File: src/rtl/pa_dst_pkg.sv
// -----------------------------------------------------------------------------
// pa_dst_pkg
// Shared types and helpers for the PE-array result write-back engine.
//   state_t       : writer FSM encoding (IDLE / RUN / DRAIN)
//   TILE_LEN_DEF  : default results per tile (4-bit producer result index)
//   INT8_MIN/MAX  : saturation bounds for the optional requantiser
//   requant()     : arithmetic shift with round-half-up, clamped to int8 and
//                   sign-extended back to 32 bits
// Optional feature macro referenced by users of this package: PA_DST_REQUANT_EN
// -----------------------------------------------------------------------------
package pa_dst_pkg;

    typedef enum logic [1:0] {
        IDLE  = 2'b00,
        RUN   = 2'b01,
        DRAIN = 2'b10
    } state_t;

    localparam int TILE_LEN_DEF = 16;

    localparam logic signed [31:0] INT8_MIN = -32'sd128;
    localparam logic signed [31:0] INT8_MAX = 32'sd127;

    // Round half up: add half an LSB of the shifted result before the
    // arithmetic shift. One guard bit keeps the addition from overflowing.
    function automatic logic signed [31:0] requant(input logic signed [31:0] x,
                                                   input logic [4:0]         sh);
        logic signed [32:0] ext;
        logic signed [32:0] half;
        logic signed [32:0] q;
        ext  = {x[31], x};
        half = (sh == 5'd0) ? 33'sd0 : (33'sd1 <<< (sh - 5'd1));
        q    = (ext + half) >>> sh;
        if (q > 33'sd127) begin
            return INT8_MAX;
        end
        if (q < -33'sd128) begin
            return INT8_MIN;
        end
        return q[31:0];
    endfunction

endpackage

File: src/rtl/pa_dst_fifo.sv
// -----------------------------------------------------------------------------
// pa_dst_fifo
// Synchronous FIFO holding {address, data} write requests.
// Storage is not reset; only pointers and occupancy are.
// Ports:
//   clk, rst_n : clock, asynchronous active-low reset
//   push, pop  : enqueue din / dequeue head (ignored when full / empty)
//   din, dout  : entry in, head entry out (valid when !empty)
//   full, empty, count : occupancy status (count is one bit wider than ptrs)
// -----------------------------------------------------------------------------
module pa_dst_fifo #(
    parameter int DEPTH = 4,
    parameter int WIDTH = 64
) (
    input  logic                     clk,
    input  logic                     rst_n,
    input  logic                     push,
    input  logic                     pop,
    input  logic [WIDTH-1:0]         din,
    output logic [WIDTH-1:0]         dout,
    output logic                     full,
    output logic                     empty,
    output logic [$clog2(DEPTH):0]   count
);

    localparam int PW = $clog2(DEPTH);
    localparam logic [PW-1:0] PTR_ONE  = PW'(1);
    localparam logic [PW:0]   CNT_ONE  = (PW+1)'(1);
    localparam logic [PW:0]   CNT_FULL = (PW+1)'(DEPTH);

    logic [WIDTH-1:0] mem [DEPTH];
    logic [PW-1:0]    wr_ptr;
    logic [PW-1:0]    rd_ptr;
    logic             do_push;
    logic             do_pop;

    assign full    = (count == CNT_FULL);
    assign empty   = (count == '0);
    assign do_push = push && !full;
    assign do_pop  = pop && !empty;
    assign dout    = mem[rd_ptr];

    // Pointers wrap naturally at DEPTH (power of two).
    always_ff @(posedge clk or negedge rst_n) begin
        if (!rst_n) begin
            wr_ptr <= '0;
            rd_ptr <= '0;
            count  <= '0;
        end else begin
            if (do_push) begin
                wr_ptr <= wr_ptr + PTR_ONE;
            end
            if (do_pop) begin
                rd_ptr <= rd_ptr + PTR_ONE;
            end
            case ({do_push, do_pop})
                2'b10:   count <= count + CNT_ONE;
                2'b01:   count <= count - CNT_ONE;
                default: count <= count;
            endcase
        end
    end

    always_ff @(posedge clk) begin
        if (do_push) begin
            mem[wr_ptr] <= din;
        end
    end

endmodule

File: src/rtl/pa_dst_writer.sv
// -----------------------------------------------------------------------------
// pa_dst_writer
// Result write-back engine: accepts TILE_LEN results per tile from the PE-array
// controller, buffers {addr, data} in a FIFO and drains it to memory.
// Ports:
//   clk, rst_n              : clock, asynchronous active-low reset
//   start, num_tiles,
//   base_addr               : job start (IDLE only), tile count (0 -> 1), base
//   dst_wr_rdy / dst_wr_acq : producer handshake, dst_data / dst_offset payload
//   mem_wr_valid / _ready   : memory write handshake, mem_wr_addr / mem_wr_data
//   tile_done, job_done     : one-cycle completion pulses
//   busy                    : high outside IDLE
// Optional feature: define PA_DST_REQUANT_EN to add dst_shift (int8 requant,
// byte addressing) and mem_wr_strb (one-hot byte strobe).
// -----------------------------------------------------------------------------
module pa_dst_writer
    import pa_dst_pkg::*;
#(
    parameter int FIFO_DEPTH = 4,
    parameter int TILE_LEN   = TILE_LEN_DEF,
    parameter int ADDR_W     = 32
) (
    input  logic              clk,
    input  logic              rst_n,
    input  logic              start,
    input  logic [15:0]       num_tiles,
    input  logic [ADDR_W-1:0] base_addr,
`ifdef PA_DST_REQUANT_EN
    input  logic [4:0]        dst_shift,
`endif
    input  logic              dst_wr_rdy,
    output logic              dst_wr_acq,
    input  logic [31:0]       dst_data,
    input  logic [31:0]       dst_offset,
    output logic              mem_wr_valid,
    input  logic              mem_wr_ready,
    output logic [ADDR_W-1:0] mem_wr_addr,
    output logic [31:0]       mem_wr_data,
`ifdef PA_DST_REQUANT_EN
    output logic [3:0]        mem_wr_strb,
`endif
    output logic              tile_done,
    output logic              job_done,
    output logic              busy
);

    localparam int CW = $clog2(FIFO_DEPTH) + 1;
    localparam int EW = $clog2(TILE_LEN);
    localparam int FW = ADDR_W + 32;
    localparam logic [CW-1:0] CNT_FULL  = CW'(FIFO_DEPTH);
    localparam logic [EW-1:0] ELEM_LAST = EW'(TILE_LEN - 1);
    localparam logic [EW-1:0] ELEM_ONE  = EW'(1);

    state_t            state;
    logic [15:0]       num_tiles_q;
    logic [15:0]       tile_cnt;
    logic [EW-1:0]     elem_cnt;
    logic [ADDR_W-1:0] base_q;
    logic              in_xfer;
    logic              mem_xfer;
    logic              fifo_full;
    logic              fifo_empty;
    logic [CW-1:0]     fifo_count;
    logic [FW-1:0]     fifo_din;
    logic [FW-1:0]     fifo_dout;
    logic [ADDR_W-1:0] push_addr;
    logic [31:0]       push_data;

    // Acceptance looks only at the registered occupancy, so a pop in the
    // same cycle never frees a slot for the current push.
    assign dst_wr_acq = (state == RUN) && (fifo_count < CNT_FULL);
    assign in_xfer    = dst_wr_rdy && dst_wr_acq;
    assign mem_xfer   = mem_wr_valid && mem_wr_ready;
    assign busy       = (state != IDLE);

`ifdef PA_DST_REQUANT_EN
    logic [4:0] shift_q;

    always_ff @(posedge clk) begin
        if (state == IDLE && start) begin
            shift_q <= dst_shift;
        end
    end

    assign push_addr = base_q + ADDR_W'(dst_offset);
    assign push_data = requant(dst_data, shift_q);
`else
    logic [33:0] offset_bytes;

    assign offset_bytes = {dst_offset, 2'b00};
    assign push_addr    = base_q + ADDR_W'(offset_bytes);
    assign push_data    = dst_data;
`endif

    assign fifo_din = {push_addr, push_data};

    pa_dst_fifo #(
        .DEPTH (FIFO_DEPTH),
        .WIDTH (FW)
    ) u_fifo (
        .clk   (clk),
        .rst_n (rst_n),
        .push  (in_xfer && !fifo_full),
        .pop   (mem_xfer),
        .din   (fifo_din),
        .dout  (fifo_dout),
        .full  (fifo_full),
        .empty (fifo_empty),
        .count (fifo_count)
    );

    // FIFO storage is not reset, so the head is masked to read 0 when empty.
    assign mem_wr_valid = !fifo_empty;
    assign mem_wr_addr  = fifo_empty ? '0 : fifo_dout[FW-1:32];
    assign mem_wr_data  = fifo_empty ? '0 : fifo_dout[31:0];
`ifdef PA_DST_REQUANT_EN
    assign mem_wr_strb  = fifo_empty ? 4'b0000 : (4'b0001 << mem_wr_addr[1:0]);
`endif

    always_ff @(posedge clk) begin
        if (state == IDLE && start) begin
            base_q <= base_addr;
        end
    end

    always_ff @(posedge clk or negedge rst_n) begin
        if (!rst_n) begin
            state       <= IDLE;
            num_tiles_q <= '0;
            tile_cnt    <= '0;
            elem_cnt    <= '0;
            tile_done   <= 1'b0;
            job_done    <= 1'b0;
        end else begin
            tile_done <= 1'b0;
            job_done  <= 1'b0;
            case (state)
                IDLE: begin
                    if (start) begin
                        num_tiles_q <= (num_tiles == 16'd0) ? 16'd1 : num_tiles;
                        tile_cnt    <= '0;
                        elem_cnt    <= '0;
                        state       <= RUN;
                    end
                end
                RUN: begin
                    if (in_xfer) begin
                        if (elem_cnt == ELEM_LAST) begin
                            elem_cnt <= '0;
                            state    <= DRAIN;
                        end else begin
                            elem_cnt <= elem_cnt + ELEM_ONE;
                        end
                    end
                end
                DRAIN: begin
                    // Empty FIFO means no write is pending on the memory port.
                    if (fifo_empty) begin
                        tile_done <= 1'b1;
                        tile_cnt  <= tile_cnt + 16'd1;
                        if (tile_cnt + 16'd1 == num_tiles_q) begin
                            job_done <= 1'b1;
                            state    <= IDLE;
                        end else begin
                            state <= RUN;
                        end
                    end
                end
                default: state <= IDLE;
            endcase
        end
    end

endmodule

File: config.mk
export PLATFORM = asap7
export DESIGN_NAME = pa_dst_writer
export DESIGN_NICKNAME = d
export VERILOG_FILES = /design/src/rtl/pa_dst_pkg.sv /design/src/rtl/pa_dst_fifo.sv /design/src/rtl/pa_dst_writer.sv
export SDC_FILE = /design/constraint.sdc
export NUM_CORES = 1
export LEC_CHECK = 0
export BUFFER_PORTS_ARGS = -buffer_cell BUFx3_ASAP7_75t_R
export CORE_MARGIN = 1
export CORE_UTILIZATION = 45
export CORNER = TC
export CTS_CLUSTER_DIAMETER = 50
export DETAILED_ROUTE_END_ITERATION = 6
export GPL_ROUTABILITY_DRIVEN = 0
export PLACE_DENSITY = 0.67
export SLEW_MARGIN = 40
export SYNTH_ARGS = -nofsm -noshare
export SYNTH_HDL_FRONTEND = slang
export SYNTH_SLANG_ARGS = --single-unit
export TNS_END_PERCENT = 50
File: constraint.sdc
# times in ps, capacitances in fF
create_clock -name clk -period 364 [get_ports clk]
set_input_delay 72.8 -clock clk [delete_from_list [all_inputs] [get_ports clk]]
set_output_delay 72.8 -clock clk [all_outputs]
set_load 5 [all_outputs]
# Word level (Yosys, flattened, before mapping)
# Memories as Yosys holds them, arrays and structs flattened.
# Cells that the tools add are included.
[op_classes]
n_mux = 24
add_sub_neg = 7
n_eq_ne = 11
n_reduce_logical = 20
magnitude_cmp = 1
[ops]
columns = ["cell", "n"]
rows = [
  ["$mux 32", 2],
  ["$mux 16", 3],
  ["$add 32x32->32", 1],
  ["$pmux 16 s2", 1],
  ["$add 16x1->16 const B", 1],
  ["$eq 16x16->1", 1],
  ["$logic_not 16->1", 1],
  ["$mux 4", 3],
  ["$mux 1", 8],
  ["$mux 2", 4],
  ["$pmux 4 s2", 1],
  ["$reduce_bool 2->1", 4],
  ["$logic_and 1x1->1", 7],
  ["$ne 2x2->1 const B", 3],
  ["$pmux 2 s3", 1],
  ["$pmux 3 s2", 1],
  ["$reduce_and 3->1", 2],
  ["$add 2x1->2 const B", 2],
  ["$add 4x1->4 const B", 1],
  ["$eq 2x1->1 const B", 2],
  ["$eq 2x2->1 const B", 2],
  ["$eq 4x4->1 const B", 1],
  ["$reduce_and 4->1", 1],
  ["$add 3x1->3 const B", 1],
  ["8 further kinds", 9],
]
[totals]
elab_cells = 74
in_bits = 117
ff_bits = 79
mem_count = 1
ramBits = 256
[memory_table]
columns = ["name", "depth", "word_bits", "rd", "rd_ports_with_merged_regs", "write_ports", "line", "source"]
rows = [
  ["u_fifo.mem", 4, 64, 1, 0, 1, "pa_dst_fifo.sv:31", "logic [WIDTH-1:0] mem [DEPTH];"],
]

# Logic depth before layout (Yosys ltp)
# Gate-level depths: netlist (run 1).
[logic_depth]
ltp_word = 7
mapped_depth = 11

# By module
# Synthesis (run 1) repeated with hierarchy kept, for this count alone.
[hier_totals]
hier_cells = 2047
hier_area_um2 = 258.197
[modules_own_cells]
columns = ["mod", "seq_area_each_um2", "cells_each", "instances", "area_each_um2"]
rows = [
  ["pa_dst_fifo", 77.303, 1371, 1, 173.458],
  ["pa_dst_writer", 24.494, 676, 1, 84.739],
]

# Worst setup path before layout (run 1)
# Ideal clock, no wire load.
[synth_path]
kind = "reg-to-reg"
startpoint = "reg tile_cnt[3]"
endpoint = "reg job_done"
arrival_ps = 374.7
required_ps = 340.9
period_less_slack_ps = 397.9
path_stages_with_launch = 10
setup_ps = 23.1
path_slack_ps = -33.9
path_cell_list = "DFFASRHQNx1 -> OR5x1 -> OR4x1 -> BUFx3 -> OR3x2 -> AND2x2 -> OR4x1 -> OA21x2 -> OR4x1 -> NOR2x1"
[synth_between]
elab_chain_len = 5
[synth_rtl]
columns = ["element", "line", "source"]
rows = [
  ["start: declaration", "pa_dst_writer.sv:56", "logic [15:0] tile_cnt;"],
  ["start signal: assignment", "pa_dst_writer.sv:160", "tile_cnt <= tile_cnt + 16'd1;"],
  ["$add 16x1->16", "pa_dst_writer.sv:161", "if (tile_cnt + 16'd1 == num_tiles_q) begin"],
  ["$eq 16x16->1", "pa_dst_writer.sv:161", ""],
  ["$mux 1", "pa_dst_writer.sv:161", ""],
  ["$mux 1", "pa_dst_writer.sv:158", "if (fifo_empty) begin"],
  ["$mux 1", "pa_dst_writer.sv:137", "case (state)"],
  ["end signal: assignment", "pa_dst_writer.sv:133", "job_done <= 1'b0;"],
  ["end signal: assignment", "pa_dst_writer.sv:136", "job_done <= 1'b0;"],
  ["end signal: assignment", "pa_dst_writer.sv:162", "job_done <= 1'b1;"],
  ["end: declaration", "pa_dst_writer.sv:43", "output logic job_done,"],
]
# No other way between the ends.
# A chain may end at the register's enable or synchronous reset.

# Worst setup path after layout (run 1)
[layout_path]
startpoint = "reg u_fifo.rd_ptr[1]"
endpoint = "out mem_wr_addr[22]"
[layout_between]
elab_chain_len = 2
[layout_rtl]
columns = ["element", "line", "source"]
rows = [
  ["start: declaration", "pa_dst_fifo.sv:33", "logic [PW-1:0] rd_ptr;"],
  ["start signal: assignment", "pa_dst_fifo.sv:54", "rd_ptr <= rd_ptr + PTR_ONE;"],
  ["$mem_v2 4x64", "--", ""],
  ["$mux 32", "pa_dst_writer.sv:114", "assign mem_wr_addr = fifo_empty ? '0 : fifo_dout[FW-1:32];"],
  ["end: declaration", "pa_dst_writer.sv:37", "output logic [ADDR_W-1:0] mem_wr_addr,"],
]
# No other way between the ends.

==> qor.yml, run 1 <==
fin_crit_sh: 1.105
cts_root_buf: "BUFx8"
clk_pin_slew_ps: 18
ioPinCount: 186
synth-compound-area-share: 0.2752
path_cells: "BUFx6f -> BUFx12f -> BUFx12f -> NAND2x1 -> OA211x2 -> OA21x2 -> BUFx6f"
die_w_um: 26.19
p_per_area_mw_per_mm2: 25280
grt_max_degree: 64
drt_iter0_markers: 444
period_needed_ps: 402.1
max_stage_delay_ps: 59
comb_power_share: 0.598
status: "finished with violations"
max_clock_freq_mhz: 2487
switching_share: 0.3793
grt_pass1_vias: 17554
violations: "setup timing"
m3_length_um: 2774
yosys-top-cells-area: "DFFHQNx1 (32%), AO21x1 (9.1%), AND2x2 (7.4%), OA211x2 (7.2%), DFFASRHQNx1 (6.8%)"
cp_num_buf_inv: 4
final_common_cell: "DFFHQNx1"
final_cells: 2563
grt_overflow: 0
drc_errors: 0
synth_area_per_cell_sq_um: 0.1276
antenna_left: 0
maxSlewHeadroom: 0.4902
dp_cells: 2455
die_h_um: 26.19
crit_arrival_ps: 329
synth_area_sq_um: 263.3
n_fill_cell: 2960
hold_start: "dst_data[15]"
synth-seq-cells: 335
drive_gt1_frac: 0.4386
synth_area_leader_cell: "DFFHQNx1"
timing.rr.start: "tile_cnt[3]"
synthToLayoutAreaGrowth_pct: 17.89
route.vias.total: 19056
synth_comb_area_leader: "compound AO/OA/AOI/OAI gates"
finalHoldViolations: 0
yosys.area_share.simple: 0.2164
drt_wl_total_um: 5835
ir_drop_uv: 6295
required_ps: 291
cts_tree: "done"
timing.final.ws_setup_ps: -38.10
clockBufferDepth: 3
cpLargestDelayFamily: "buffers and inverters"
worstMarginPinSlew_ps: 163.1
internal-power_mw: 4.870
ys_seq_area_frac: 0.3866
start_kind: "register"
maxCapViolCount: 0
m4WireLength_um: 541
rsz0062_at_grt: "yes"
setup_violations: 70
power_switching_mw: 2.976
ys_warn_count: 1
dieArea_sq_um: 685.8
seq_area_sq_um: 101.8
p_leak_nw: 275.2
initial_core_util: 0.4539
wl_per_cell_um: 2.277
rows: 89
multiInputGateArea_sq_um: 144.6
viasPerCell: 7.435
htreeDepth: 1
synth_top_area_frac: 0.3190
place_hpwl_um: 3979
critPathCaptureType: "output port"
wl_m2_um: 2403
diodes: 0
grt_pass1_wl_um: 9031
cp_max_fo: 12
slew_violations: 0
synthCells: 2064
place_area_sq_um: 288.9
fin_util: 0.5351
fin_skew_ps: 9.323
clock_latency_ps: 93
crit_path_start: "u_fifo.rd_ptr[1]"
grt_usage: 0.1011
finalNetCount: 2489
clock-sinks: 335
mostFrequentLayoutCells: "DFFHQNx1 (288), AO21x1 (273), AND2x2 (221), BUFx3 (208), INVx1 (188)"
clockPowerShare: 0.106
fin_hold_ws_ps: 3.560
synth_xor_area_frac: 0.04873
hold_class: "in -> reg"
seq_power_share: 0.296
first_pass_iters: 4
yosysUniqueCellTypes: 38
synth_fa_ha_area_frac: 0.005261
cts_made_buffers: 20
fin_area_sq_um: 310.4
port_buffers: 183
slowest_stage: "DFFASRHQNx1"
path_class: "reg -> out"
coreArea_sq_um: 580.0
[power by group through the flow]
| stage | Sequential (mW) | Combinational (mW) | Clock (mW) |
|---|---|---|---|
| after detailed placement | 2.36 | 4.25 | 0 |
| final | 2.33 | 4.69 | 0.830 |
| after global placement | 2.35 | 4.21 | 0 |
| after CTS | 2.32 | 4.62 | 0.841 |
| after global routing | 2.35 | 4.89 | 0.872 |
| after floorplan | 2.33 | 3.38 | 0 |
[worst paths after layout]
path	slack, ps	to	cells after the start
max	-38	mem_wr_addr[22]	7
min	4	u_fifo.mem[0][15]	2
min in group asynchronous	8	num_tiles_q[12]	2
max reg2reg	-8	job_done	8
min reg2reg	54	u_fifo.mem[0][32]	1
max in group asynchronous	305	u_fifo.wr_ptr[0]	2
[flip-flops by register name, indices dropped and copies added, names as in the netlist]
register and cells:
job_done 1, base_q 32, u_fifo.mem 256, tile_done 1, u_fifo.rd_ptr 2, tile_cnt 16, u_fifo.count 3, num_tiles_q 16
u_fifo.wr_ptr 2, state 2, elem_cnt 4
[cell usage after synthesis]
master       count
AND2x2         222
AND3x1          30
AND4x1           7
AND5x1           1
AO211x2          4
AO21x1         274
AO221x1         12
AO222x2          2
AO22x1           9
AO31x2           2
AO32x1           6
AOI211x1         8
AOI21x1         46
AOI221x1        15
AOI22x1          4
BUFx2          129
BUFx3            1
DFFASRHQNx1     47
DFFHQNx1       288
FAx1             1
INVx1          190
MAJx2            9
NAND2x1        178
NAND3x1          4
NOR2x1         135
OA211x2        163
OA21x2         109
OA222x2          1
OA22x2           2
OAI21x1         18
OR2x2           29
OR3x1           21
OR3x2            1
OR4x1           11
OR5x1            4
TIEHIx1          1
XNOR2x2         58
XOR2x2          22
[cell families after synthesis]
| logic type | count (synthesis) |
|---|---|
| buffers and inverters | 320 |
| xor gates and xnor gates | 80 |
| other | 1 |
| AOI/OAI and AO/OA | 675 |
| and+or+nand+nor | 643 |
| adders and majority gates | 10 |
| DFF | 335 |
[final cells by class]
type | instances | area share
Sequential cell | 335 | 0.3280
Clock inverter | 6 | 0.003429
Clock buffer | 30 | 0.02377
Inverter | 190 | 0.02687
Timing Repair Buffer | 369 | 0.1289
Tap cell | 178 | 0.01672
Multi-Input combinational cell | 1408 | 0.4658
Tie cell | 47 | 0.006623
[through the flow]
stage | setup TNS [ps] | total power [mW] | setup WS [ps]
6_report | -2285 | 7.846 | -38.10
4_1_cts | -2228 | 7.779 | -38.50
5_1_grt | -3128 | 8.109 | -48.90
3_5_place_dp | -681.2 | 6.613 | -26.75
3_3_place_gp | -632.2 | 6.564 | -27.04
2_1_floorplan | -74.38 | 5.714 | -28.36
[metal layers]
layer | vias to the layer above | share of wire | track usage
M1 | 7505 | - | -
M2 | 10514 | 0.41 | 0.2509
M3 | 929 | 0.48 | 0.2026
M4 | 108 | 0.093 | 0.02481
M5 | 0 | 0.020 | 0.01311
M6 | 0 | 0 | 0
M7 | - | 0 | 0
[what timing repair did]
action,4_1_cts,5_1_grt
setup endpoints to repair,82,93
pin swaps,22,17
hold buffers,45,4
setup buffers,7,1
cloned,11,4
resized for setup,147,42
hold endpoints to repair,88,8
No activity file was read; power rests on OpenSTA's default activity.
==> inputs of run 2 (changes only) <==
- MAX_ROUTING_LAYER: not set -> M5
==> run 2 against run 1 <==
Effect of this change:
- the run still ends with setup timing unresolved
- register-to-register slack got worse by 36 ps
- global-route usage rose by 2.9 points
- via count fell by 0.21%
- cell count decreased by 0.12%
==> qor.yml, run 2 (same netlist as run 1, synthesis figures left out) <==
final_common_cell: "DFFHQNx1"
fin_util: 0.5345
grt_pass1_vias: 17495
grt_pass1_wl_um: 8951
period_needed_ps: 408.0
top_register: "u_fifo.mem"
path_class: "reg -> reg"
coreArea_sq_um: 580.0
clockBufferDepth: 3
crit_path_start: "u_fifo.count[2]"
diodes: 0
fin_hold_ws_ps: 6.219
maxCapViolCount: 0
fin_skew_ps: 10.79
ir_drop_uv: 6626
drt_wl_total_um: 5810
timing.final.ws_setup_ps: -43.98
required_ps: 444
path_cells: "BUFx3 -> AND3x1 -> AND2x2 -> AND3x1 -> BUFx24 -> BUFx3 -> AOI21x1"
pre_cts_slack_ps: -28.15
fin_crit_sh: 1.121
p_leak_nw: 274.5
cts_root_buf: "BUFx8"
report.power.total_mw: 7.819
place_area_sq_um: 288.8
ioPinCount: 186
cts_tree: "done"
max_clock_freq_mhz: 2451
wl_per_cell_um: 2.270
die_w_um: 26.19
cp.depth: 7
drt_iter0_markers: 452
route.vias.total: 19016
crit_arrival_ps: 488
start_kind: "register"
crit_end: "u_fifo.mem[0][57]"
htreeDepth: 1
cp_max_fo: 100
mostFrequentLayoutCells: "DFFHQNx1 (288), AO21x1 (273), AND2x2 (222), BUFx3 (215), INVx1 (189)"
worstMarginPinSlew_ps: 255.7
viasPerCell: 7.428
setup_violations: 111
place_hpwl_um: 3927
grt_max_degree: 101
port_buffers: 183
timing.rr.start: "u_fifo.count[2]"
rsz0062_at_grt: "yes"
hold_class: "in -> reg"
largest_reg_flops: 256
clock-sinks: 335
largestRegisters: "u_fifo.mem: 256 flops, base_q: 32 flops"
synthToLayoutAreaGrowth_pct: 17.76
grt_usage: 0.1303
finalNetCount: 2488
finalHoldViolations: 0
reg2reg_depth: 7
cts_made_buffers: 20
cpLargestDelayFamily: "buffers and inverters"
maxSlewHeadroom: 0.2009
r2r_setup_slack_ps: -44
first_pass_iters: 4
drc_errors: 0
r2r-end: "u_fifo.mem[0][57]"
drive_gt1_frac: 0.4433
die_h_um: 26.19
slowest_stage: "DFFASRHQNx1"
clock_latency_ps: 94
grt_overflow: 0
rows: 89
antenna_left: 0
clk_pin_slew_ps: 18
max_stage_delay_ps: 65
fin_area_sq_um: 310.0
p_per_area_mw_per_mm2: 25220
cp_num_buf_inv: 3
critPathCaptureType: "register"
violations: "setup timing"
initial_core_util: 0.4539
status: "finished with violations"
slew_violations: 0
dieArea_sq_um: 685.8
[run 2: changes by cell type in the layout (fill, tap and decap cells not counted), sizes merged]
| cell | previous run | this run |
|---|---|---|
| INV | 194 | 195 |
| BUF | 399 | 396 |
| CKINVDC | 2 | 1 |
[run 2: report_power, final]
part           internal [mW]  switching [mW]
combinational           2.45            2.25
sequential              2.00           0.336
clock                  0.391           0.390
total                   4.84            2.97
[run 2: area by class of cell]
class	count	area, sq um
fillers	2888	270.0
repair buffers	368	39.88
tie cells	47	2.056
inverters	190	8.340
clock inverters	6	0.7727
well taps	178	5.190
clock buffers	28	6.765
flip-flops and latches	335	101.8
multi-input cells	1408	145.2
[run 2: metal layers]
metal  GRT usage  vias to the layer above  wire length (um)
M1             -                     7502                 -
M2        0.2504                    10477              2422
M3        0.1999                      949              2729
M4       0.02504                       88               559
M5       0.01146                        0                99
M6             -                        0                 0
M7             -                        -                 0
[run 2: through the flow]
step	setup TNS [ps]	std cells
5_1_grt	-4238	2560
2_1_floorplan	-74.38	2110
6_report	-3158	2560
4_1_cts	-2188	2552
3_3_place_gp	-633.9	2454
3_5_place_dp	-663.8	2454
[run 2: repair_timing]
action | CTS | global route
endpoints found under the setup margin | 80 | 97
hold buffers | 49 | 0
pin swaps | 7 | 39
hold endpoints to repair | 90 | 0
gates cloned | 8 | 5
resized for setup | 123 | 69
setup buffers | 7 | 3
[run 2: worst min-delay path by stage]
| stage | start | end | cells past startpoint |
|---|---|---|---|
| floorplan | rst_n | elem_cnt[0] | 0 |
| global placement | u_fifo.mem[0][35] | u_fifo.mem[0][35] | 1 |
| detailed placement | u_fifo.mem[0][33] | u_fifo.mem[0][33] | 1 |
| CTS | dst_data[10] | u_fifo.mem[0][10] | 2 |
| global route | dst_data[10] | u_fifo.mem[1][10] | 2 |
| finish | dst_data[10] | u_fifo.mem[1][10] | 2 |
==> inputs of run 3 (changes only) <==
--- a/config.mk
+++ b/config.mk
@@ -15,4 +15,6 @@
 export MAX_ROUTING_LAYER = M5
 export PLACE_DENSITY = 0.67
+export REMOVE_ABC_BUFFERS = 1
+export SETUP_SLACK_MARGIN = 50.0
 export SLEW_MARGIN = 40
 export SYNTH_ARGS = -nofsm -noshare
==> constraint.sdc (replaced) <==
# times in ps, capacitances in fF
create_clock -name clk -period 364 [get_ports clk]
set_input_delay 72.8 -clock clk [delete_from_list [all_inputs] [get_ports clk]]
set_output_delay 72.8 -clock clk [all_outputs]
set_load 10 [all_outputs]
==> run 3 against run 2 <==
Effect of this change:
- the run still ends with setup timing unresolved
- final area is 3.0% higher
- first-iteration DRC count down 16%
- clock-buffer cell count increased by 3
- non-clock buffer count up 35
- fmax about the same
- register-to-register slack better by 39 ps
- routed wire length increased by 4.8%
- sequential share of layout area is 0.96 points lower
- setup slack got worse by 0.15 ps
- clock skew fell by 2.6 ps
- sequential cell count unchanged
- global-route usage is 0.28 points higher
- critical path type is now reg -> out
==> qor.yml, run 3 (same netlist as run 1, synthesis figures left out) <==
final_common_cell: "DFFHQNx1"
multiInputGateArea_sq_um: 144.9
maxCapViolCount: 0
coreArea_sq_um: 580.0
grt_overflow: 0
crit_arrival_ps: 335
die_h_um: 26.19
clock-sinks: 335
start_kind: "register"
antenna_left: 0
htreeDepth: 1
reg2reg_depth: 11
status: "finished with violations"
r2r_setup_slack_ps: -5
place_hpwl_um: 3971
crit_path_start: "u_fifo.rd_ptr[1]"
rsz0062_at_grt: "yes"
dp_cells: 2458
drc_errors: 0
comb_power_share: 0.625
finalNetCount: 2523
first_pass_iters: 4
grt_pass1_wl_um: 9142
synthToLayoutAreaGrowth_pct: 21.31
violations: "setup timing"
cts_tree: "done"
crit_end: "mem_wr_data[12]"
grt_max_degree: 95
mostFrequentLayoutCells: "DFFHQNx1 (288), AO21x1 (271), AND2x2 (219), BUFx3 (205), INVx1 (185)"
ioPinCount: 186
largestRegisters: "u_fifo.mem: 256 flops, base_q: 32 flops"
fin_hold_ws_ps: 11.20
required_ps: 291
hold_class: "in -> reg"
route.vias.total: 19197
internal-power_mw: 5.135
clk_pin_slew_ps: 17
pre_cts_slack_ps: -34.05
p_leak_nw: 293.8
clock_latency_ps: 92
timing.final.ws_setup_ps: -44.13
switching_share: 0.4023
drt_iter0_markers: 378
clockPowerShare: 0.105
n_fill_cell: 2877
cp_max_fo: 10
final.setup.tns_ps: -2417
cts_made_buffers: 20
dieArea_sq_um: 685.8
path_class: "reg -> out"
power_switching_mw: 3.457
worstMarginPinSlew_ps: 146.2
grt_pass1_vias: 17800
period_needed_ps: 408.1
grt_usage: 0.1331
rows: 89
viasPerCell: 7.392
port_buffers: 183
critPathCaptureType: "output port"
largest_reg_flops: 256
drt_wl_total_um: 6090
wl_per_cell_um: 2.345
p_per_area_mw_per_mm2: 26900
ir_drop_uv: 8250
diodes: 0
fin_skew_ps: 8.202
die_w_um: 26.19
clockBufferDepth: 3
final_cells: 2597
setup_violations: 72
seq_area_sq_um: 101.8
r2r-end: "u_fifo.mem[0][58]"
fin_crit_sh: 1.121
timing.rr.start: "base_q[2]"
seq_power_share: 0.270
slew_violations: 0
finalHoldViolations: 0
initial_core_util: 0.4539
maxSlewHeadroom: 0.5431
max_clock_freq_mhz: 2450
drive_gt1_frac: 0.4489
cts_root_buf: "BUFx8"
top_register: "u_fifo.mem"
==> run 3: layout make-up <==
cell class / count / share of cell area
Tie cell: 47 / 0.006437
Clock buffer: 31 / 0.02652
Timing Repair Buffer: 403 / 0.1491
Sequential cell: 335 / 0.3187
Inverter: 190 / 0.02643
Tap cell: 178 / 0.01625
Multi-Input combinational cell: 1408 / 0.4535
Clock inverter: 5 / 0.002967
==> run 3: what timing repair did <==
item | in CTS | in global routing
setup buffers | 23 | 3
resized for setup | 229 | 41
setup endpoints to repair | 247 | 308
pin swaps | 82 | 82
endpoints found under the hold margin | 77 | 10
hold buffers | 44 | 6
cloned | 17 | 9
==> run 3: power by group through the flow <==
| stage | Clock (mW) | Sequential, mW | Combinational, mW |
|---|---|---|---|
| after floorplan | 0 | 2.39 | 3.42 |
| after global placement | 0 | 2.35 | 4.65 |
| after detailed placement | 0 | 2.36 | 4.69 |
| after CTS | 0.908 | 2.32 | 5.30 |
| after global routing | 0.941 | 2.34 | 5.57 |
| final | 0.901 | 2.32 | 5.37 |
==> run 3: how the worst min path moves through the flow <==
stage                           start           endpoint  slack (ps)  cells past startpoint
finish                   mem_wr_ready    u_fifo.count[2]          11                      3
global route             mem_wr_ready    u_fifo.count[2]           7                      3
CTS                      dst_data[30]  u_fifo.mem[1][30]         0.2                      2
detailed placement  u_fifo.mem[1][32]  u_fifo.mem[1][32]          54                      1
global placement    u_fifo.mem[0][32]  u_fifo.mem[0][32]          53                      1
floorplan                       rst_n        elem_cnt[0]          52                      0
==> run 3: worst max-delay path, cell delays in order (launching register included) <==
cell	delay (ps)
DFFASRHQNx1	63
BUFx6f	26
BUFx12f	24
BUFx12f	24
NAND2x1	10
OA211x2	36
OA21x2	26
BUFx6f	23
==> run 3: per-stage QoR <==
stage                     utilization  area [sq um]  power [mW]
after floorplan                     -         255.8       5.808
after global placement         0.4993         289.6       7.004
after detailed placement       0.4993         289.6       7.051
after CTS                      0.5427         314.8       8.528
after global routing           0.5506         319.4       8.855
final                          0.5506         319.4       8.592
==> run 3: routing by layer <==
metal / wire (um) / GRT usage
M7: 0 / -
M6: 0 / -
M5: 167 / 0.01677
M4: 505 / 0.02135
M3: 3024 / 0.2171
M2: 2392 / 0.2398
